--- src/rtl/adventure_pkg.sv ---
// Shared screen geometry, direction codes and FSM state encoding for the room
// collision probe and its helpers.
package adventure_pkg;

    localparam int H_ACTIVE = 640;
    localparam int V_ACTIVE = 480;

    localparam logic [7:0] FREE_COLOUR = 8'hFE;

    typedef enum logic [1:0] {
        DIR_UP    = 2'd0,
        DIR_DOWN  = 2'd1,
        DIR_LEFT  = 2'd2,
        DIR_RIGHT = 2'd3
    } dir_e;

    typedef enum logic [2:0] {
        ST_IDLE  = 3'd0,
        ST_CALC  = 3'd1,
        ST_PROBE = 3'd2,
        ST_DRAIN = 3'd3,
        ST_DONE  = 3'd4
    } probe_state_e;

endpackage

--- src/rtl/room_collision_probe_if.sv ---
// Player-request and room-map signals of the collision probe; the slave
// modport is the probe itself, the master modport is the surrounding logic.
interface room_collision_probe_if;

    logic       move_req;
    logic [1:0] dir;
    logic [7:0] wall;
    logic [7:0] mapData;
    logic [9:0] CurrentX;
    logic [8:0] CurrentY;
    logic [9:0] player_x;
    logic [8:0] player_y;
    logic       busy;
    logic       move_ack;
    logic       move_ok;

    modport master (
        output move_req, dir, wall, mapData,
        input  CurrentX, CurrentY, player_x, player_y, busy, move_ack, move_ok
    );

    modport slave (
        input  move_req, dir, wall, mapData,
        output CurrentX, CurrentY, player_x, player_y, busy, move_ack, move_ok
    );

endinterface

--- src/rtl/probe_point_gen.sv ---
// Maps a candidate box origin and probe index to a screen coordinate:
// indices 0..3 are TL/TR/BL/BR corners, 4..7 are top/bottom/left/right midpoints.
module probe_point_gen #(
    parameter int PLAYER_SIZE = 16
) (
    input  logic [9:0] i_cx,
    input  logic [8:0] i_cy,
    input  logic [2:0] i_idx,
    output logic [9:0] o_x,
    output logic [8:0] o_y
);

    localparam logic [9:0] X_FULL = 10'(PLAYER_SIZE - 1);
    localparam logic [9:0] X_HALF = 10'(PLAYER_SIZE / 2);
    localparam logic [8:0] Y_FULL = 9'(PLAYER_SIZE - 1);
    localparam logic [8:0] Y_HALF = 9'(PLAYER_SIZE / 2);

    logic [9:0] w_off_x;
    logic [8:0] w_off_y;

    // Offset of the selected probe point from the box origin
    always_comb begin
        case (i_idx)
            3'd0:    begin w_off_x = 10'd0;  w_off_y = 9'd0;   end
            3'd1:    begin w_off_x = X_FULL; w_off_y = 9'd0;   end
            3'd2:    begin w_off_x = 10'd0;  w_off_y = Y_FULL; end
            3'd3:    begin w_off_x = X_FULL; w_off_y = Y_FULL; end
            3'd4:    begin w_off_x = X_HALF; w_off_y = 9'd0;   end
            3'd5:    begin w_off_x = X_HALF; w_off_y = Y_FULL; end
            3'd6:    begin w_off_x = 10'd0;  w_off_y = Y_HALF; end
            3'd7:    begin w_off_x = X_FULL; w_off_y = Y_HALF; end
            default: begin w_off_x = 10'd0;  w_off_y = 9'd0;   end
        endcase
    end

    assign o_x = i_cx + w_off_x;
    assign o_y = i_cy + w_off_y;

endmodule

--- src/rtl/room_collision_probe.sv ---
// Player position owner: probes the candidate box against the room map and
// commits axis-aligned moves. ROOM_PROBE_MID_EN adds four edge-midpoint probes.
module room_collision_probe
    import adventure_pkg::*;
#(
    parameter int START_X     = 320,
    parameter int START_Y     = 240,
    parameter int PLAYER_SIZE = 16,
    parameter int STEP        = 4
) (
    input  logic                   clk_vga,
    input  logic                   rst,
    room_collision_probe_if.slave  bus
);

`ifdef ROOM_PROBE_MID_EN
    localparam int NUM_PROBES = 8;
`else
    localparam int NUM_PROBES = 4;
`endif
    localparam logic [2:0]        LAST_IDX = 3'(NUM_PROBES - 1);
    localparam logic signed [10:0] L_STEP  = 11'(STEP);
    localparam logic signed [10:0] L_SPAN  = 11'(PLAYER_SIZE - 1);
    localparam logic signed [10:0] L_XMAX  = 11'(H_ACTIVE - 1);
    localparam logic signed [10:0] L_YMAX  = 11'(V_ACTIVE - 1);

    probe_state_e r_state, w_state_nxt;
    dir_e         r_dir, w_dir_nxt;
    logic [2:0]   r_idx, w_idx_nxt;
    logic [9:0]   r_cx, w_cx_nxt, r_cur_x, w_cur_x_nxt, r_px, w_px_nxt;
    logic [8:0]   r_cy, w_cy_nxt, r_cur_y, w_cur_y_nxt, r_py, w_py_nxt;
    logic         r_oob, w_oob_nxt, r_hit, w_hit_nxt;
    logic         r_busy, w_busy_nxt, r_ack, w_ack_nxt, r_ok, w_ok_nxt;

    logic signed [10:0] w_px_s, w_py_s, w_cand_x, w_cand_y;
    logic               w_oob, w_sample;
    logic [9:0]         w_gen_cx, w_gen_x;
    logic [8:0]         w_gen_cy, w_gen_y;
    logic [2:0]         w_gen_idx;

    assign w_px_s   = $signed({1'b0, r_px});
    assign w_py_s   = $signed({2'b00, r_py});
    assign w_sample = (bus.mapData == bus.wall);

    // Candidate origin and off-screen test, signed so moves past 0 go negative
    always_comb begin
        case (r_dir)
            DIR_UP:    begin w_cand_x = w_px_s;          w_cand_y = w_py_s - L_STEP; end
            DIR_DOWN:  begin w_cand_x = w_px_s;          w_cand_y = w_py_s + L_STEP; end
            DIR_LEFT:  begin w_cand_x = w_px_s - L_STEP; w_cand_y = w_py_s;          end
            DIR_RIGHT: begin w_cand_x = w_px_s + L_STEP; w_cand_y = w_py_s;          end
            default:   begin w_cand_x = w_px_s;          w_cand_y = w_py_s;          end
        endcase
        w_oob = (w_cand_x < 11'sd0) || (w_cand_y < 11'sd0) ||
                ((w_cand_x + L_SPAN) > L_XMAX) || ((w_cand_y + L_SPAN) > L_YMAX);
    end

    // CALC feeds the fresh candidate for point 0; PROBE looks one point ahead
    always_comb begin
        if (r_state == ST_CALC) begin
            w_gen_cx  = w_cand_x[9:0];
            w_gen_cy  = w_cand_y[8:0];
            w_gen_idx = 3'd0;
        end else begin
            w_gen_cx  = r_cx;
            w_gen_cy  = r_cy;
            w_gen_idx = r_idx + 3'd1;
        end
    end

    probe_point_gen #(.PLAYER_SIZE(PLAYER_SIZE)) u_point_gen (
        .i_cx  (w_gen_cx),
        .i_cy  (w_gen_cy),
        .i_idx (w_gen_idx),
        .o_x   (w_gen_x),
        .o_y   (w_gen_y)
    );

    // FSM state register
    always_ff @(posedge clk_vga) begin
        if (rst) begin
            r_state <= ST_IDLE;
        end else begin
            r_state <= w_state_nxt;
        end
    end

    // FSM next-state logic; requests outside IDLE are dropped
    always_comb begin
        case (r_state)
            ST_IDLE:  w_state_nxt = bus.move_req ? ST_CALC : ST_IDLE;
            ST_CALC:  w_state_nxt = ST_PROBE;
            ST_PROBE: w_state_nxt = (r_idx == LAST_IDX) ? ST_DRAIN : ST_PROBE;
            ST_DRAIN: w_state_nxt = ST_DONE;
            ST_DONE:  w_state_nxt = ST_IDLE;
            default:  w_state_nxt = ST_IDLE;
        endcase
    end

    // FSM output logic: next values of every datapath and output register
    always_comb begin
        w_dir_nxt   = r_dir;
        w_idx_nxt   = r_idx;
        w_cx_nxt    = r_cx;
        w_cy_nxt    = r_cy;
        w_oob_nxt   = r_oob;
        w_hit_nxt   = r_hit;
        w_cur_x_nxt = r_cur_x;
        w_cur_y_nxt = r_cur_y;
        w_px_nxt    = r_px;
        w_py_nxt    = r_py;
        w_busy_nxt  = 1'b0;
        w_ack_nxt   = 1'b0;
        w_ok_nxt    = 1'b0;
        case (r_state)
            ST_IDLE: begin
                if (bus.move_req) begin
                    w_dir_nxt  = dir_e'(bus.dir);
                    w_busy_nxt = 1'b1;
                end else begin
                    w_busy_nxt = 1'b0;
                end
            end
            ST_CALC: begin
                w_busy_nxt  = 1'b1;
                w_idx_nxt   = 3'd0;
                w_cx_nxt    = w_cand_x[9:0];
                w_cy_nxt    = w_cand_y[8:0];
                w_oob_nxt   = w_oob;
                w_hit_nxt   = 1'b0;
                w_cur_x_nxt = w_gen_x;
                w_cur_y_nxt = w_gen_y;
            end
            ST_PROBE: begin
                w_busy_nxt = 1'b1;
                w_idx_nxt  = r_idx + 3'd1;
                // mapData lags the address by a cycle, so the first probe cycle has nothing to sample
                if (r_idx != 3'd0) begin
                    w_hit_nxt = r_hit | w_sample;
                end else begin
                    w_hit_nxt = r_hit;
                end
                if (r_idx != LAST_IDX) begin
                    w_cur_x_nxt = w_gen_x;
                    w_cur_y_nxt = w_gen_y;
                end else begin
                    w_cur_x_nxt = r_cur_x;
                    w_cur_y_nxt = r_cur_y;
                end
            end
            ST_DRAIN: begin
                w_hit_nxt = r_hit | w_sample;
                w_ack_nxt = 1'b1;
                w_ok_nxt  = ~(r_hit | w_sample) & ~r_oob;
                if (w_ok_nxt) begin
                    w_px_nxt = r_cx;
                    w_py_nxt = r_cy;
                end else begin
                    w_px_nxt = r_px;
                    w_py_nxt = r_py;
                end
            end
            ST_DONE: begin
                w_busy_nxt = 1'b0;
            end
            default: begin
                w_busy_nxt = 1'b0;
            end
        endcase
    end

    // Datapath and output registers
    always_ff @(posedge clk_vga) begin
        if (rst) begin
            r_dir   <= DIR_UP;
            r_idx   <= 3'd0;
            r_cx    <= 10'd0;
            r_cy    <= 9'd0;
            r_oob   <= 1'b0;
            r_hit   <= 1'b0;
            r_cur_x <= 10'd0;
            r_cur_y <= 9'd0;
            r_px    <= 10'(START_X);
            r_py    <= 9'(START_Y);
            r_busy  <= 1'b0;
            r_ack   <= 1'b0;
            r_ok    <= 1'b0;
        end else begin
            r_dir   <= w_dir_nxt;
            r_idx   <= w_idx_nxt;
            r_cx    <= w_cx_nxt;
            r_cy    <= w_cy_nxt;
            r_oob   <= w_oob_nxt;
            r_hit   <= w_hit_nxt;
            r_cur_x <= w_cur_x_nxt;
            r_cur_y <= w_cur_y_nxt;
            r_px    <= w_px_nxt;
            r_py    <= w_py_nxt;
            r_busy  <= w_busy_nxt;
            r_ack   <= w_ack_nxt;
            r_ok    <= w_ok_nxt;
        end
    end

    assign bus.CurrentX = r_cur_x;
    assign bus.CurrentY = r_cur_y;
    assign bus.player_x = r_px;
    assign bus.player_y = r_py;
    assign bus.busy     = r_busy;
    assign bus.move_ack = r_ack;
    assign bus.move_ok  = r_ok;

endmodule

--- src/flat_wrapper.sv ---
// flat-port wrapper written by rule: the top's interface ports become plain ports
module room_collision_probe_flat import adventure_pkg::*;
#(
    parameter int START_X     = 320,
    parameter int START_Y     = 240,
    parameter int PLAYER_SIZE = 16,
    parameter int STEP        = 4
)
  (clk_vga, rst, bus_move_req, bus_dir, bus_wall, bus_mapData, bus_CurrentX, bus_CurrentY, bus_player_x, bus_player_y, bus_busy, bus_move_ack, bus_move_ok);
  room_collision_probe_if bus_i ();
  input  logic clk_vga;
  input  logic rst;
  input wire logic [$bits(bus_i.move_req)-1:0] bus_move_req;
  input wire logic [$bits(bus_i.dir)-1:0] bus_dir;
  input wire logic [$bits(bus_i.wall)-1:0] bus_wall;
  input wire logic [$bits(bus_i.mapData)-1:0] bus_mapData;
  output wire logic [$bits(bus_i.CurrentX)-1:0] bus_CurrentX;
  output wire logic [$bits(bus_i.CurrentY)-1:0] bus_CurrentY;
  output wire logic [$bits(bus_i.player_x)-1:0] bus_player_x;
  output wire logic [$bits(bus_i.player_y)-1:0] bus_player_y;
  output wire logic [$bits(bus_i.busy)-1:0] bus_busy;
  output wire logic [$bits(bus_i.move_ack)-1:0] bus_move_ack;
  output wire logic [$bits(bus_i.move_ok)-1:0] bus_move_ok;
  assign bus_i.move_req = bus_move_req;
  assign bus_i.dir = bus_dir;
  assign bus_i.wall = bus_wall;
  assign bus_i.mapData = bus_mapData;
  assign bus_CurrentX = bus_i.CurrentX;
  assign bus_CurrentY = bus_i.CurrentY;
  assign bus_player_x = bus_i.player_x;
  assign bus_player_y = bus_i.player_y;
  assign bus_busy = bus_i.busy;
  assign bus_move_ack = bus_i.move_ack;
  assign bus_move_ok = bus_i.move_ok;
  room_collision_probe #(.START_X(START_X), .START_Y(START_Y), .PLAYER_SIZE(PLAYER_SIZE), .STEP(STEP)) u_core (.clk_vga(clk_vga), .rst(rst), .bus(bus_i));
endmodule
--- config.mk ---
export PLATFORM = asap7
export DESIGN_NAME = room_collision_probe_flat
export DESIGN_NICKNAME = d
export VERILOG_FILES = /design/src/rtl/adventure_pkg.sv /design/src/rtl/room_collision_probe_if.sv /design/src/rtl/probe_point_gen.sv /design/src/rtl/room_collision_probe.sv /design/src/flat_wrapper.sv
export SDC_FILE = /design/constraint.sdc
export NUM_CORES = 1
export LEC_CHECK = 0
export BUFFER_PORTS_ARGS = -buffer_cell BUFx2_ASAP7_75t_R
export CORE_MARGIN = 1
export CORE_UTILIZATION = 35
export CORNER = WC
export DETAILED_ROUTE_END_ITERATION = 7
export GPL_ROUTABILITY_DRIVEN = 0
export SYNTH_ARGS = -nofsm -noshare
export SYNTH_HDL_FRONTEND = slang
export SYNTH_SLANG_ARGS = --single-unit
--- constraint.sdc ---
# times in ps, capacitances in fF
create_clock -name clk_vga -period 1326 [get_ports clk_vga]
set_clock_uncertainty 5 [all_clocks]
set_input_delay 66.3 -clock clk_vga [delete_from_list [all_inputs] [get_ports clk_vga]]
set_output_delay 66.3 -clock clk_vga [all_outputs]
set_load 2 [all_outputs]
# Yosys cells after proc, flatten, opt, wreduce, memory -nomap -nowiden
# Memories as Yosys holds them, arrays and structs flattened.
# Index checks and enable logic that the tools add are counted.
classes:
  bitwise: 5
  n_mux: 18
  magnitude_cmp: 4
  n_eq_ne: 11
  n_reduce_logical: 16
  addsub: 9
op_table:
  columns: ["cell", "n"]
  rows:
  - ["11-bit case mux with 3 select lines", 2]
  - ["11-bit by 5-bit adder with 11-bit output (second input constant)", 2]
  - ["11-bit by 1-bit less-than comparator with 1-bit output (second input constant)", 2]
  - ["10-bit two-way mux", 2]
  - ["10-bit case mux with 2 select lines", 1]
  - ["9-bit two-way mux", 2]
  - ["9-bit case mux with 2 select lines", 1]
  - ["3-bit case mux with 4 select lines", 1]
  - ["10-bit by 3-bit adder with 11-bit output (second input constant)", 1]
  - ["11-bit by 10-bit greater-than comparator with 1-bit output (second input constant)", 1]
  - ["11-bit greater-than comparator (second input constant)", 1]
  - ["10-bit by 3-bit subtractor with 11-bit output (second input constant)", 1]
  - ["10-bit adder", 1]
  - ["9-bit by 3-bit adder with 10-bit output (second input constant)", 1]
  - ["9-bit by 3-bit subtractor with 10-bit output (second input constant)", 1]
  - ["9-bit adder", 1]
  - ["3-bit by 2-bit == test with 1-bit output (second input constant)", 3]
  - ["8-bit == test", 1]
  - ["2-bit AND reduction", 4]
  - ["2-bit OR reduction", 4]
  - ["3-bit case mux with 2 select lines", 1]
  - ["3-bit nonzero test", 2]
  - ["1-bit two-way mux", 5]
  - ["2-bit == test (second input constant)", 2]
  - ["other kinds (15)", 20]
totals:
  inputBits: 21
  elab_cells: 78
  mem_count: 1
  output_inout_bits: 41
  rom_bits: 64
  ff_bits: 70
mem_list:
  columns: ["name", "depth", "word_bits", "read_ports", "rd_ports_with_merged_regs", "write_ports", "line_no", "rtl"]
  rows:
  - ["(name not given)", 8, 8, 1, 0, 0, "probe_point_gen.sv:23", "case (i_idx)"]

# Logic depth before layout (Yosys ltp)
# Gate-level depths: netlist of run 1.
logic_depth:
  word_depth: 7
  mapped_depth: 11
  ltp_nobuf: 11

# By module
# From an unflattened synthesis of run 1, not the netlist that was laid out.
hier_totals:
  hier_cells: 554
  hier_area_um2: 66.558
modules_own_cells:
  columns: ["mod", "seq_area_each_um2", "area_each_um2", "instances", "cells_per_inst"]
  rows:
  - ["room_collision_probe", 20.412, 60.507, 1, 501]
  - ["probe_point_gen", 0.000, 6.051, 1, 53]

# Worst setup path after synthesis of run 1
# OpenSTA, ideal clock, no wires.
synth_timing:
  path_kind: "reg-to-reg"
  startpoint: "register u_core.r_dir[0]"
  endpoint: "register u_core.r_cur_x[8], in the netlist u_core.bus.CurrentX[8]"
  setup_time_ps: 28.3
  stages_incl_launch_ff: 12
  arrival_ps: 609.5
  synth_period_minus_slack_ps: 642.8
  path_buffers: 1
  slack_ps: 683.2
  required_ps: 1292.7
  path_cell_list: "DFFHQNx1 BUFx12f AND2x2 FAx1 XOR2x2 OR3x1 AO31x2 OA31x2 AND4x1 OA211x2 NOR3x1 OA21x2"
synth_between:
  elab_chain_len: 7
  elab_cells_between_ends: 10
  cone_classes: "add/sub: 1; eq/ne: 3; mux: 4; reduce/logical: 2"
synth_rtl:
  columns: ["item", "line_no", "rtl"]
  rows:
  - ["from (decl)", "room_collision_probe.sv:28", "dir_e r_dir, w_dir_nxt;"]
  - ["from (signal assigned)", "room_collision_probe.sv:189", "r_dir <= w_dir_nxt;"]
  - ["2-bit by 1-bit == test with 1-bit output or 2-bit zero test (tied branches)", "room_collision_probe.sv:47", "case (r_dir)"]
  - ["2-bit OR reduction (no line)", null, null]
  - ["11-bit case mux with 3 select lines *", "room_collision_probe.sv:47", null]
  - ["10-bit two-way mux *", null, null]
  - ["10-bit adder *", "probe_point_gen.sv:36", "assign o_x = i_cx + w_off_x;"]
  - ["10-bit two-way mux", "room_collision_probe.sv:143", "if (r_idx != LAST_IDX) begin"]
  - ["10-bit case mux with 2 select lines *", "room_collision_probe.sv:115", "case (r_state)"]
  - ["to (signal assigned)", "room_collision_probe.sv:195", "r_cur_x <= w_cur_x_nxt;"]
  - ["to (decl)", "room_collision_probe.sv:30", "logic [9:0] r_cx, w_cx_nxt, r_cur_x, w_cur_x_nxt, r_px, w_px_nxt;"]
# Mark *: on every way between the ends. The rest lies on a longest branch, timed or not. The select of a mux whose other input is x is not followed.
# A chain may end at the register's enable or synchronous reset.

# Worst setup path in the final report of run 1
layout_timing:
  startpoint: "register u_core.r_dir[1]"
  endpoint: "register u_core.r_cur_x[8], in the netlist u_core.bus.CurrentX[8]"
# The elaborated chain is that of the path after synthesis.

==> metrics list, run 1 <==
- For this run the aggregate overflow at the end of global routing stands at 0.
- Type of element capturing the critical path: flop
- For this configuration, the core starts out at a cell density of 0.358.
- Worst setup path start: u_core.r_dir[1]
* Final number of setup-violating endpoints: 0
- Peak VDD IR: 0.573 mV
* Detail-routed net length per standard cell: 2.04 um
* Top-level port count: 62
- Total routed wirelength: 1360 um
- Vias after detailed routing: 4637
- Cell with the most instances after synthesis: DFFHQNx1
* Relative area change from synthesis to final layout: 7.07%
- Full die area: 250 um^2
- Buffer depth of the longest clock path: 2
- The design draws 0.130 mW.
- After synthesis, the share of flip-flops with an asynchronous set or reset is 0.
* Core box area: 186 um^2
- Final-layout fill cell count: 962
* Setup crit start kind: flop
* Clk Tree Root Cell: BUFx4
- Counting distinct cell types in the post-synthesis netlist gives 41.
* Number of global-route vias before repair: 4280
- Row generation in the floorplan step produced 50 rows.
- TritonCTS built the clock tree.
- Summed over all nets, wire length on M3 after detailed routing comes to 659 um.
* Proportion of power drawn by the clock network: 0.305
- Setup Crit Path Kind: flop to flop
* Synth Net Count: 565
- Vias per cell: 6.95
- Timing-limited maximum frequency: 1.28 GHz
- Counting flops and latches in the post-synthesis netlist gives 70.
- Summing all placed instances gives a cell area of 69.3 um^2.
- The worst register-to-register path begins at u_core.r_dir[1].
- Type of the worst min-delay path: input port to flop
- Final-layout setup total negative slack: 0 ps
- Once layout is done, the placed cells without fillers occupy 71.3 um^2.
- For this run, the detailed router's first-pass iteration total came to 4.
* Startpoint of the tightest hold check path: bus_move_req
* Leading area contributor after synthesis: DFFHQNx1
- Across every metal layer, demand over resource in global routing totals 0.0670.
- In the final design database the tool counted 584 nets.
- Dividing the final minimum period by the clock period gives 0.590.
- Total number of clock tree sinks: 70
- Skew-Pair Late Insertion Delay: 95 ps
- Post-synthesis instance area: 66.6 um^2
- Of the total power, combinational logic draws 0.258.
- Power dissipated by switching net loads: 0.0373 mW
- Top cell types by occurrence after synthesis: DFFHQNx1 (70), NAND2x1 (58), INVx1 (54)
* Number of max-slew violations in the final report: 0
* Worst slew margin relative to its limit: 0.228
- Of all nets on the critical path, the largest fanout is 23.
- The run finished with clean final reports.
- Dominant synthesized flop cell: DFFHQNx1
- Cell types with the largest area share after synthesis: DFFHQNx1 (31%), NAND2x1 (7.6%), OA211x2 (5.6%)
- Arrival time at the worst endpoint: 850 ps
* Time the worst path needs with I/O delays and setup: 782 ps
* Fraction of layout instances using a drive strength above 1: 0.407
- Number of warnings reported in the yosys synthesis log: 1
- Initial detailed-routing violation count: 113
- Internal power comes to 0.0920 mW.
- In this run the post-CTS setup repair buffer count came out at 0.
* Number of remaining DRC errors: 0
- Max-cap violations in this run came to 0.
- Each instance of the synthesized netlist takes up on average 0.123 um^2.
- Remaining antenna violation count after routing: 0
* Proportion of synthesized chip area in sequential cells: 0.306
* Number of gates resized after cts: 0
- The die is 15.8 um wide.
- Of the total power, the share spent switching nets is 0.287.
- Number of H-tree levels: 3
- Synthesis handed over a netlist of 543 instances.
- The share of synthesized area in the top cell type comes to 0.306.
- First-pass GRT wire length: 2110 um
* Critical path required time: 1394 ps
- Final hold analysis gives a worst-case slack of 15.0 ps.
* Largest net degree at the start of global routing: 48
* Die Height: 15.8 um
* Total power density per cell area: 1830 nW/um^2
- Count of port buffers added during placement: 61
* Hold Vio Cnt, Final: 0
- Summed over all nets, the half-perimeter wirelength after detailed placement is 995 um.
- The number of antenna diodes in the final layout is 0.
- After clock tree synthesis, the clock-pin slew on the worst setup and hold paths is 37 ps.
* Sequential share of power: 0.437
- For the pin with the worst max-slew slack, the measured transition is 247 ps.
- Buffers inserted during clock tree synthesis total 9.
- Setup repair after global routing left no endpoint under its margin.
- In the final routing, the length of wire on M2 measures 560 um.
- The analysis attributes to cell leakage a power of 913 nW.
* Amount of wire on M4 after detailed routing: 105 um
- Buffers inserted to repair hold after CTS numbered 0.
-- placed cells by master (no fill, tap or decap), types with 4 or more instances in the layout --
| cell type | n |
|---|---|
| XNOR2x2 | 18 |
| OR4x1 | 9 |
| OA21x2 | 28 |
| AND3x1 | 20 |
| AND2x2 | 37 |
| AO21x1 | 30 |
| AND4x1 | 13 |
| NOR2x1 | 29 |
| OR3x1 | 14 |
| NAND2x1 | 58 |
| OA211x2 | 32 |
| OR2x2 | 8 |
| DFFHQNx1 | 70 |
| BUFx4 | 9 |
| INVx2 | 4 |
| INVx1 | 53 |
| BUFx10 | 4 |
| XNOR2x1 | 4 |
| AOI21x1 | 7 |
| OAI21x1 | 10 |
| BUFx2 | 64 |
| XOR2x2 | 13 |
-- logic make-up (layout without fill, tap and decap cells) --
kind of cell	after synthesis	after routing	share of synthesized area
flip-flops	70	70	0.306
AND/OR/NAND/NOR	200	200	0.277
XOR/XNOR	35	35	0.0851
AO/OA/AOI/OAI	124	124	0.216
buffers and inverters	113	137	0.112
adder cells (fa/ha/maj)	1	1	0.00306
-- stage by stage --
stage | util | instances | setup slack, ps
after global routing | 0.384 | 667 | 516
after detailed placement | 0.373 | 651 | 549
after global placement | 0.373 | 651 | 562
after floorplan | - | 543 | 683
after CTS | 0.384 | 667 | 546
final | 0.384 | 667 | 544
-- power groups by stage --
| stage | clock, mW | combinational [mW] | sequential, mW |
|---|---|---|---|
| global route | 0.0420 | 0.0352 | 0.0571 |
| finish | 0.0397 | 0.0335 | 0.0570 |
| floorplan | 0 | 0.0312 | 0.0581 |
| global placement | 0 | 0.0335 | 0.0589 |
| CTS | 0.0403 | 0.0338 | 0.0570 |
| detailed placement | 0 | 0.0337 | 0.0589 |
-- final timing paths --
kind / end / slack (ps) / depth (start not counted)
worst max-delay path: u_core.bus.CurrentX[8] / 544 / 12
worst min-delay path: u_core.bus.busy / 15 / 2
worst max register to register: u_core.bus.CurrentX[8] / 544 / 12
worst min register to register: u_core.bus.CurrentY[6] / 95 / 2
-- metal layers --
metal  share of wire  GRT usage  vias to the layer above
M1                 -          -                     1826
M2              0.41      0.150                     2552
M3              0.49      0.132                      214
M4             0.077     0.0296                       45
M5             0.024     0.0155                        0
M6                 0          0                        0
M7                 0          0                        -
-- state kept, by name, indices dropped and copies added, names as in the netlist --
signal               count
u_core.bus.player_x     10
u_core.bus.move_ok       1
u_core.r_idx             3
u_core.r_state           3
u_core.r_cy              9
u_core.r_hit             1
u_core.bus.move_ack      1
u_core.r_cx             10
u_core.bus.player_y      9
u_core.r_dir             2
u_core.bus.busy          1
u_core.bus.CurrentX     10
u_core.r_oob             1
u_core.bus.CurrentY      9
-- critical path, cell delays in order, from the launching register on --
cell	delay, ps
DFFHQNx1	77
BUFx2	84
INVx2	80
AND2x2	63
FAx1	77
XOR2x2	61
OR3x1	57
AO31x2	41
OA31x2	49
AND4x1	36
OA211x2	70
NOR3x1	22
OA21x2	37
-- layout make-up --
class | count | area [um^2] | share of cell area
Clock buffer | 14 | 1.85 | 0.0260
Clock inverter | 2 | 0.204 | 0.00286
Inverter | 57 | 2.55 | 0.0358
Multi-Input combinational cell | 360 | 38.7 | 0.543
Sequential cell | 70 | 20.4 | 0.286
Tap cell | 100 | 2.92 | 0.0409
Timing Repair Buffer | 64 | 4.67 | 0.0654
Power figures use the tool's default switching activity.
==> inputs of run 2 (changes only) <==
Clock period 1326 ps to 674 ps, I/O delays scaled along.
==> metrics list, run 2 (synthesized netlist as in run 1, its figures left out) <==
* Result of the run: completed
* Clock transition at the registers of the reported paths: 33 ps
* Hold Vio Cnt, Final: 0
* GRT Max-Usage Layer: M2
- Setup crit start kind: flop
* Most frequent cells in the layout: BUFx2 (73), DFFHQNx1 (70), NAND2x1 (58)
- Max Cap Viol: 0
- Die Height: 15.8 um
- Highest-delay cell along the critical path: DFFHQNx1
- Number of H-tree levels: 3
* Critical Path, Cell by Cell: INVx2 > AND2x2 > FAx1 > XOR2x2 > OR3x1 > AO31x2 > OA31x2 > AND4x1 > OA211x2 > NOR3x1 > OA21x2
* Row count: 50
- Entering global routing, the biggest net connects 48 pins.
* Detailed-router iteration count before antenna repair: 3
- After floorplanning, the core was sized to cover 186 um^2.
- Count of port buffers added during placement: 61
* Biggest cell delay along the critical path: 88 ps
* Timing-limited maximum frequency: 1.59 GHz
- Relative area change from synthesis to final layout: 8.27%
* Arrival time at the worst endpoint: 696 ps
- 62 I/O pins were placed.
- TritonCTS clock tree: built
* Type of element capturing the critical path: flop
- The worst pin sits at a relative slew slack of 0.149.
- For this run, global-route usage on M4 was measured as 0.0251.
- Leakage power total: 931 nW
- Gates resized during post-CTS repair numbered 0.
- 0 antenna diodes ended up in the layout.
- TritonCTS buffer count: 9
* Crit path max fanout: 5
- The die covers 250 um^2.
* Total routed wirelength: 1370 um
* Global-route track usage on M2: 0.155
* Number of remaining DRC errors: 0
- Setup violations remaining at the end of the flow were counted as 0.
- Summed over all layers, the global routing overflow is 0.
- Starting utilization of the core area: 0.358
- Dividing the final minimum period by the clock period gives 0.934.
* Total power density per cell area: 3620 nW/um^2
- Type of the worst min-delay path: input port to flop
- GR M3 Demand/Resource: 0.135
- Summing over every cut layer, the via total after detailed routing is 4666.
* Detail-routed net length per standard cell: 2.03 um
- The number of pins exceeding their max-slew limit in the final report is 0.
- Subtracting the final worst setup slack from the clock period gives 629 ps.
- Setup repair after global routing missed its margin: false
- Total number of clock tree sinks: 70
- HPWL after DPL: 1000 um
- After routing, the total negative slack on setup checks comes to 0 ps.
* Setup Crit Path Kind: flop to flop
- Initial detailed-routing violation count: 120
* Worst slack on hold paths: 8.86 ps
* All-layer global routing usage: 0.0687
* Buffer depth of the longest clock path: 2
- Fraction of layout instances using a drive strength above 1: 0.416
- Critical path required time: 741 ps
- Worst Tran Pin Value: 272 ps
- Skew-Pair Late Insertion Delay: 94 ps
- The number of global-route vias before repair came to 4391.
- Final nets: 592
- Peak VDD IR: 0.944 mV
- The count of nets left with antenna violations once routing finished came out at 0.
- The first global-routing pass estimated 2160 um of wire.
- Leaving out fill and tap cells, the most frequent cell in the layout is BUFx2.
- Die X: 15.8 um
- Clk Tree Root Cell: BUFx4
- In the routed layout, each cell is associated on average with a via count of 6.91.
-- run 2: routing by layer --
metal,wire (um),vias up
M1,-,1841
M2,558,2542
M3,655,243
M4,110,40
M5,44,0
M6,0,0
M7,0,-
-- run 2: final cells by class --
type | count | area (um^2)
clock buffers | 16 | 2.23
fillers | 932 | 114
inverters | 57 | 2.55
multi-input cells | 360 | 38.7
flip-flops and latches | 70 | 20.4
well taps | 100 | 2.92
repair buffers | 72 | 5.29
-- run 2: critical path, delay by kind of cell, from the launching register on --
kind | cells | cell delay [ps]
flops | 1 | 88
fa+ha+maj | 1 | 77
xor+xnor | 1 | 62
buf+inv | 1 | 16
compound gates | 4 | 201
simple gates | 4 | 158
-- run 2: repair_timing --
item,CTS,global route
hold buffers,1,0
hold endpoints to repair,1,0
setup buffers,0,0
-- run 2: where the power goes --
group          internal (mW)  switching (mW)  total [mW]
logic                 0.0332          0.0326      0.0665
clock network         0.0492          0.0340      0.0832
registers              0.106         0.00509       0.112
-- run 2: stage by stage --
stage	util	std cells	total power, mW	setup WS (ps)	cell area (um^2)
floorplan	-	543	0.175	31.2	66.6
global placement	0.376	658	0.182	59.6	69.8
detailed placement	0.376	658	0.182	48.4	69.8
CTS	0.388	675	0.263	43.4	72.1
global route	0.388	675	0.270	24.4	72.1
finish	0.388	675	0.261	44.7	72.1
-- run 2: final timing paths --
| kind | slack, ps | depth (start not counted) | startpoint | endpoint |
|---|---|---|---|---|
| setup / recovery | 45 | 11 | u_core.r_dir[1] | u_core.bus.CurrentX[8] |
| hold / removal | 9 | 4 | bus_dir[1] | u_core.r_dir[1] |
| setup reg to reg | 45 | 11 | u_core.r_dir[1] | u_core.bus.CurrentX[8] |
| hold reg to reg | 94 | 2 | u_core.bus.CurrentX[0] | u_core.bus.CurrentX[0] |
==> inputs of run 3 (changes only) <==
Settings changed: CORE_UTILIZATION 35 to 45, PLACE_DENSITY from default to 0.68.
==> metrics list, run 3 (synthesized netlist as in run 1, its figures left out) <==
- The number of antenna diodes in the final layout is 0.
* Largest net degree at the start of global routing: 48
* Max Cap Viol: 0
* Worst R2R Start: u_core.r_dir[1]
- Peak VDD IR: 1.02 mV
* Clock transition at the registers of the reported paths: 34 ps
* Clk Tree Root Cell: BUFx4
- The run finished with clean final reports.
- The min-delay analysis places its worst path in the category input port to flop.
* Arrival time at the worst endpoint: 691 ps
* Row count: 44
- Fraction of layout instances using a drive strength above 1: 0.415
* Core box area: 144 um^2
- Count of port buffers added during placement: 61
- Grouping stages by cell kind, the critical path spends the most delay in compound AO/OA/AOI/OAI gates.
- The completed layout was analyzed and its total power is 0.243 mW.
* Number of max-slew violations in the final report: 0
* Initial detailed-routing violation count: 105
* Total routed wirelength: 1290 um
- In the final timing run, aggregate negative setup slack is 0 ps.
- Detailed-router iteration count before antenna repair: 3
- TritonCTS built the clock tree.
- Final-layout fill cell count: 768
- For this design the ratio of total power to cell area is 3420 nW/um^2.
- Setup Crit Path Kind: flop to flop
* Vias after detailed routing: 4560
* Number of remaining DRC errors: 0
* Buffer depth of the longest clock path: 2
- Most common cell after layout, fill and taps aside: BUFx2
- All-layer global routing usage: 0.0811
* Worst Tran Pin Value: 245 ps
- Leakage power total: 914 nW
- Time the worst path needs with I/O delays and setup: 624 ps
- The final-report hold violation count was 0.
* Buffers & Inverters on Critical Path: 1
- The floorplan step defined a die boundary enclosing 201 um^2.
- Overflow after GRT: 0
- Headroom to the max-slew limit came out at 0.234.
* Final number of setup-violating endpoints: 0
* Crit path max fanout: 5
- Final worst path period share: 0.926
- Top-level port count: 62
- The floorplan step set the die height to 14.2 um.
- In this run, CTS created clock tree buffers numbering 9.
- For this run, the top clock speed supported by timing is 1.60 GHz.
- The initial utilization of the core area, before any placement, comes to 0.464.
- Critical Path, Cell by Cell: INVx2 > AND2x2 > FAx1 > XOR2x2 > OR3x1 > AO31x2 > OA31x2 > AND4x1 > OA211x2 > NOR3x1 > OA21x2
* Startpoint of the tightest hold check path: bus_dir[1]
- In the layout the commonest cells are BUFx2 (71), DFFHQNx1 (70), NAND2x1 (58).
- Post-CTS repair timing setup buffer count: 0
* Skew-Pair Late Insertion Delay: 93 ps
* Setup crit start kind: flop
- The detail route stage leaves a number of antenna-violating nets equal to 0.
- Detail-routed net length per standard cell: 1.95 um
- Once detailed placement completed, the half-perimeter wirelength came to 947 um.
- Number of H-tree levels: 3
- After detailed routing, the number of vias per cell comes to 6.89.
* Critical path required time: 741 ps
- Relative area change from synthesis to final layout: 6.78%
* Die X: 14.2 um
- First-pass GRT wire length: 2050 um
* Biggest cell delay along the critical path: 89 ps
- Setup repair after global routing missed its margin: false
- Among all stages on the critical path, the largest delay is contributed by DFFHQNx1.
- Total number of clock tree sinks: 70
- Worst setup path start: u_core.r_dir[1]
- In the final design database the tool counted 591 nets.
- Number of global-route vias before repair: 4346
- STA classifies the critical path endpoint as a flop.
## run 3: per-stage QoR
stage / utilization / setup slack [ps] / instance area (um^2) / hold WS [ps] / cells
floorplan: - / 31.2 / 66.6 / 41.9 / 543
global placement: 0.483 / 63.1 / 69.4 / 88.7 / 645
detailed placement: 0.483 / 53.9 / 69.4 / 88.1 / 645
CTS: 0.495 / 51.4 / 71.1 / 6.01 / 662
global route: 0.495 / 27.9 / 71.1 / 2.87 / 662
finish: 0.495 / 49.7 / 71.1 / 8.54 / 662
## run 3: worst register-to-register path, stage by stage (launching register included)
cell      delay (ps)
DFFHQNx1          89
INVx2             16
AND2x2            40
FAx1              79
XOR2x2            63
OR3x1             56
AO31x2            41
OA31x2            51
AND4x1            36
OA211x2           70
NOR3x1            22
OA21x2            37
## run 3: timing repair
| action | CTS | global route |
|---|---|---|
| hold endpoints to repair | 1 | 0 |
| setup endpoints to repair | 0 | 0 |
| gates resized for setup | 0 | 0 |
| hold buffers | 1 | 0 |
## run 3: final cells by class
cell class | count | area [um^2] | area share
flip-flops and latches | 70 | 20.4 | 0.287
clock buffers | 14 | 1.55 | 0.0217
well taps | 88 | 2.57 | 0.0361
clock inverters | 2 | 0.146 | 0.00205
multi-input cells | 360 | 38.7 | 0.544
inverters | 57 | 2.55 | 0.0359
repair buffers | 71 | 5.19 | 0.0730
## run 3: layer usage
metal  track usage  wire [um]  up-vias
M5          0.0216         42        0
M6               0          0        0
M2           0.178        508     2470
M3           0.166        635      208
M4          0.0276        101       43
M7               0          0        -
M1               -          -     1839
## run 3: power by group
part	switching [mW]	total (mW)	leakage, nW	internal (mW)
registers	0.00504	0.112	189	0.106
logic	0.0321	0.0659	698	0.0331
clock network	0.0338	0.0658	27.8	0.0319
total	0.0709	0.243	914	0.172
## run 3: path summary, 6_finish.rpt
kind	to	slack, ps	cells after the start
worst max-delay path	u_core.bus.CurrentX[8]	50	11
worst min-delay path	u_core.r_dir[1]	9	4
worst max register to register	u_core.bus.CurrentX[8]	50	11
worst min register to register	u_core.bus.CurrentY[5]	94	3
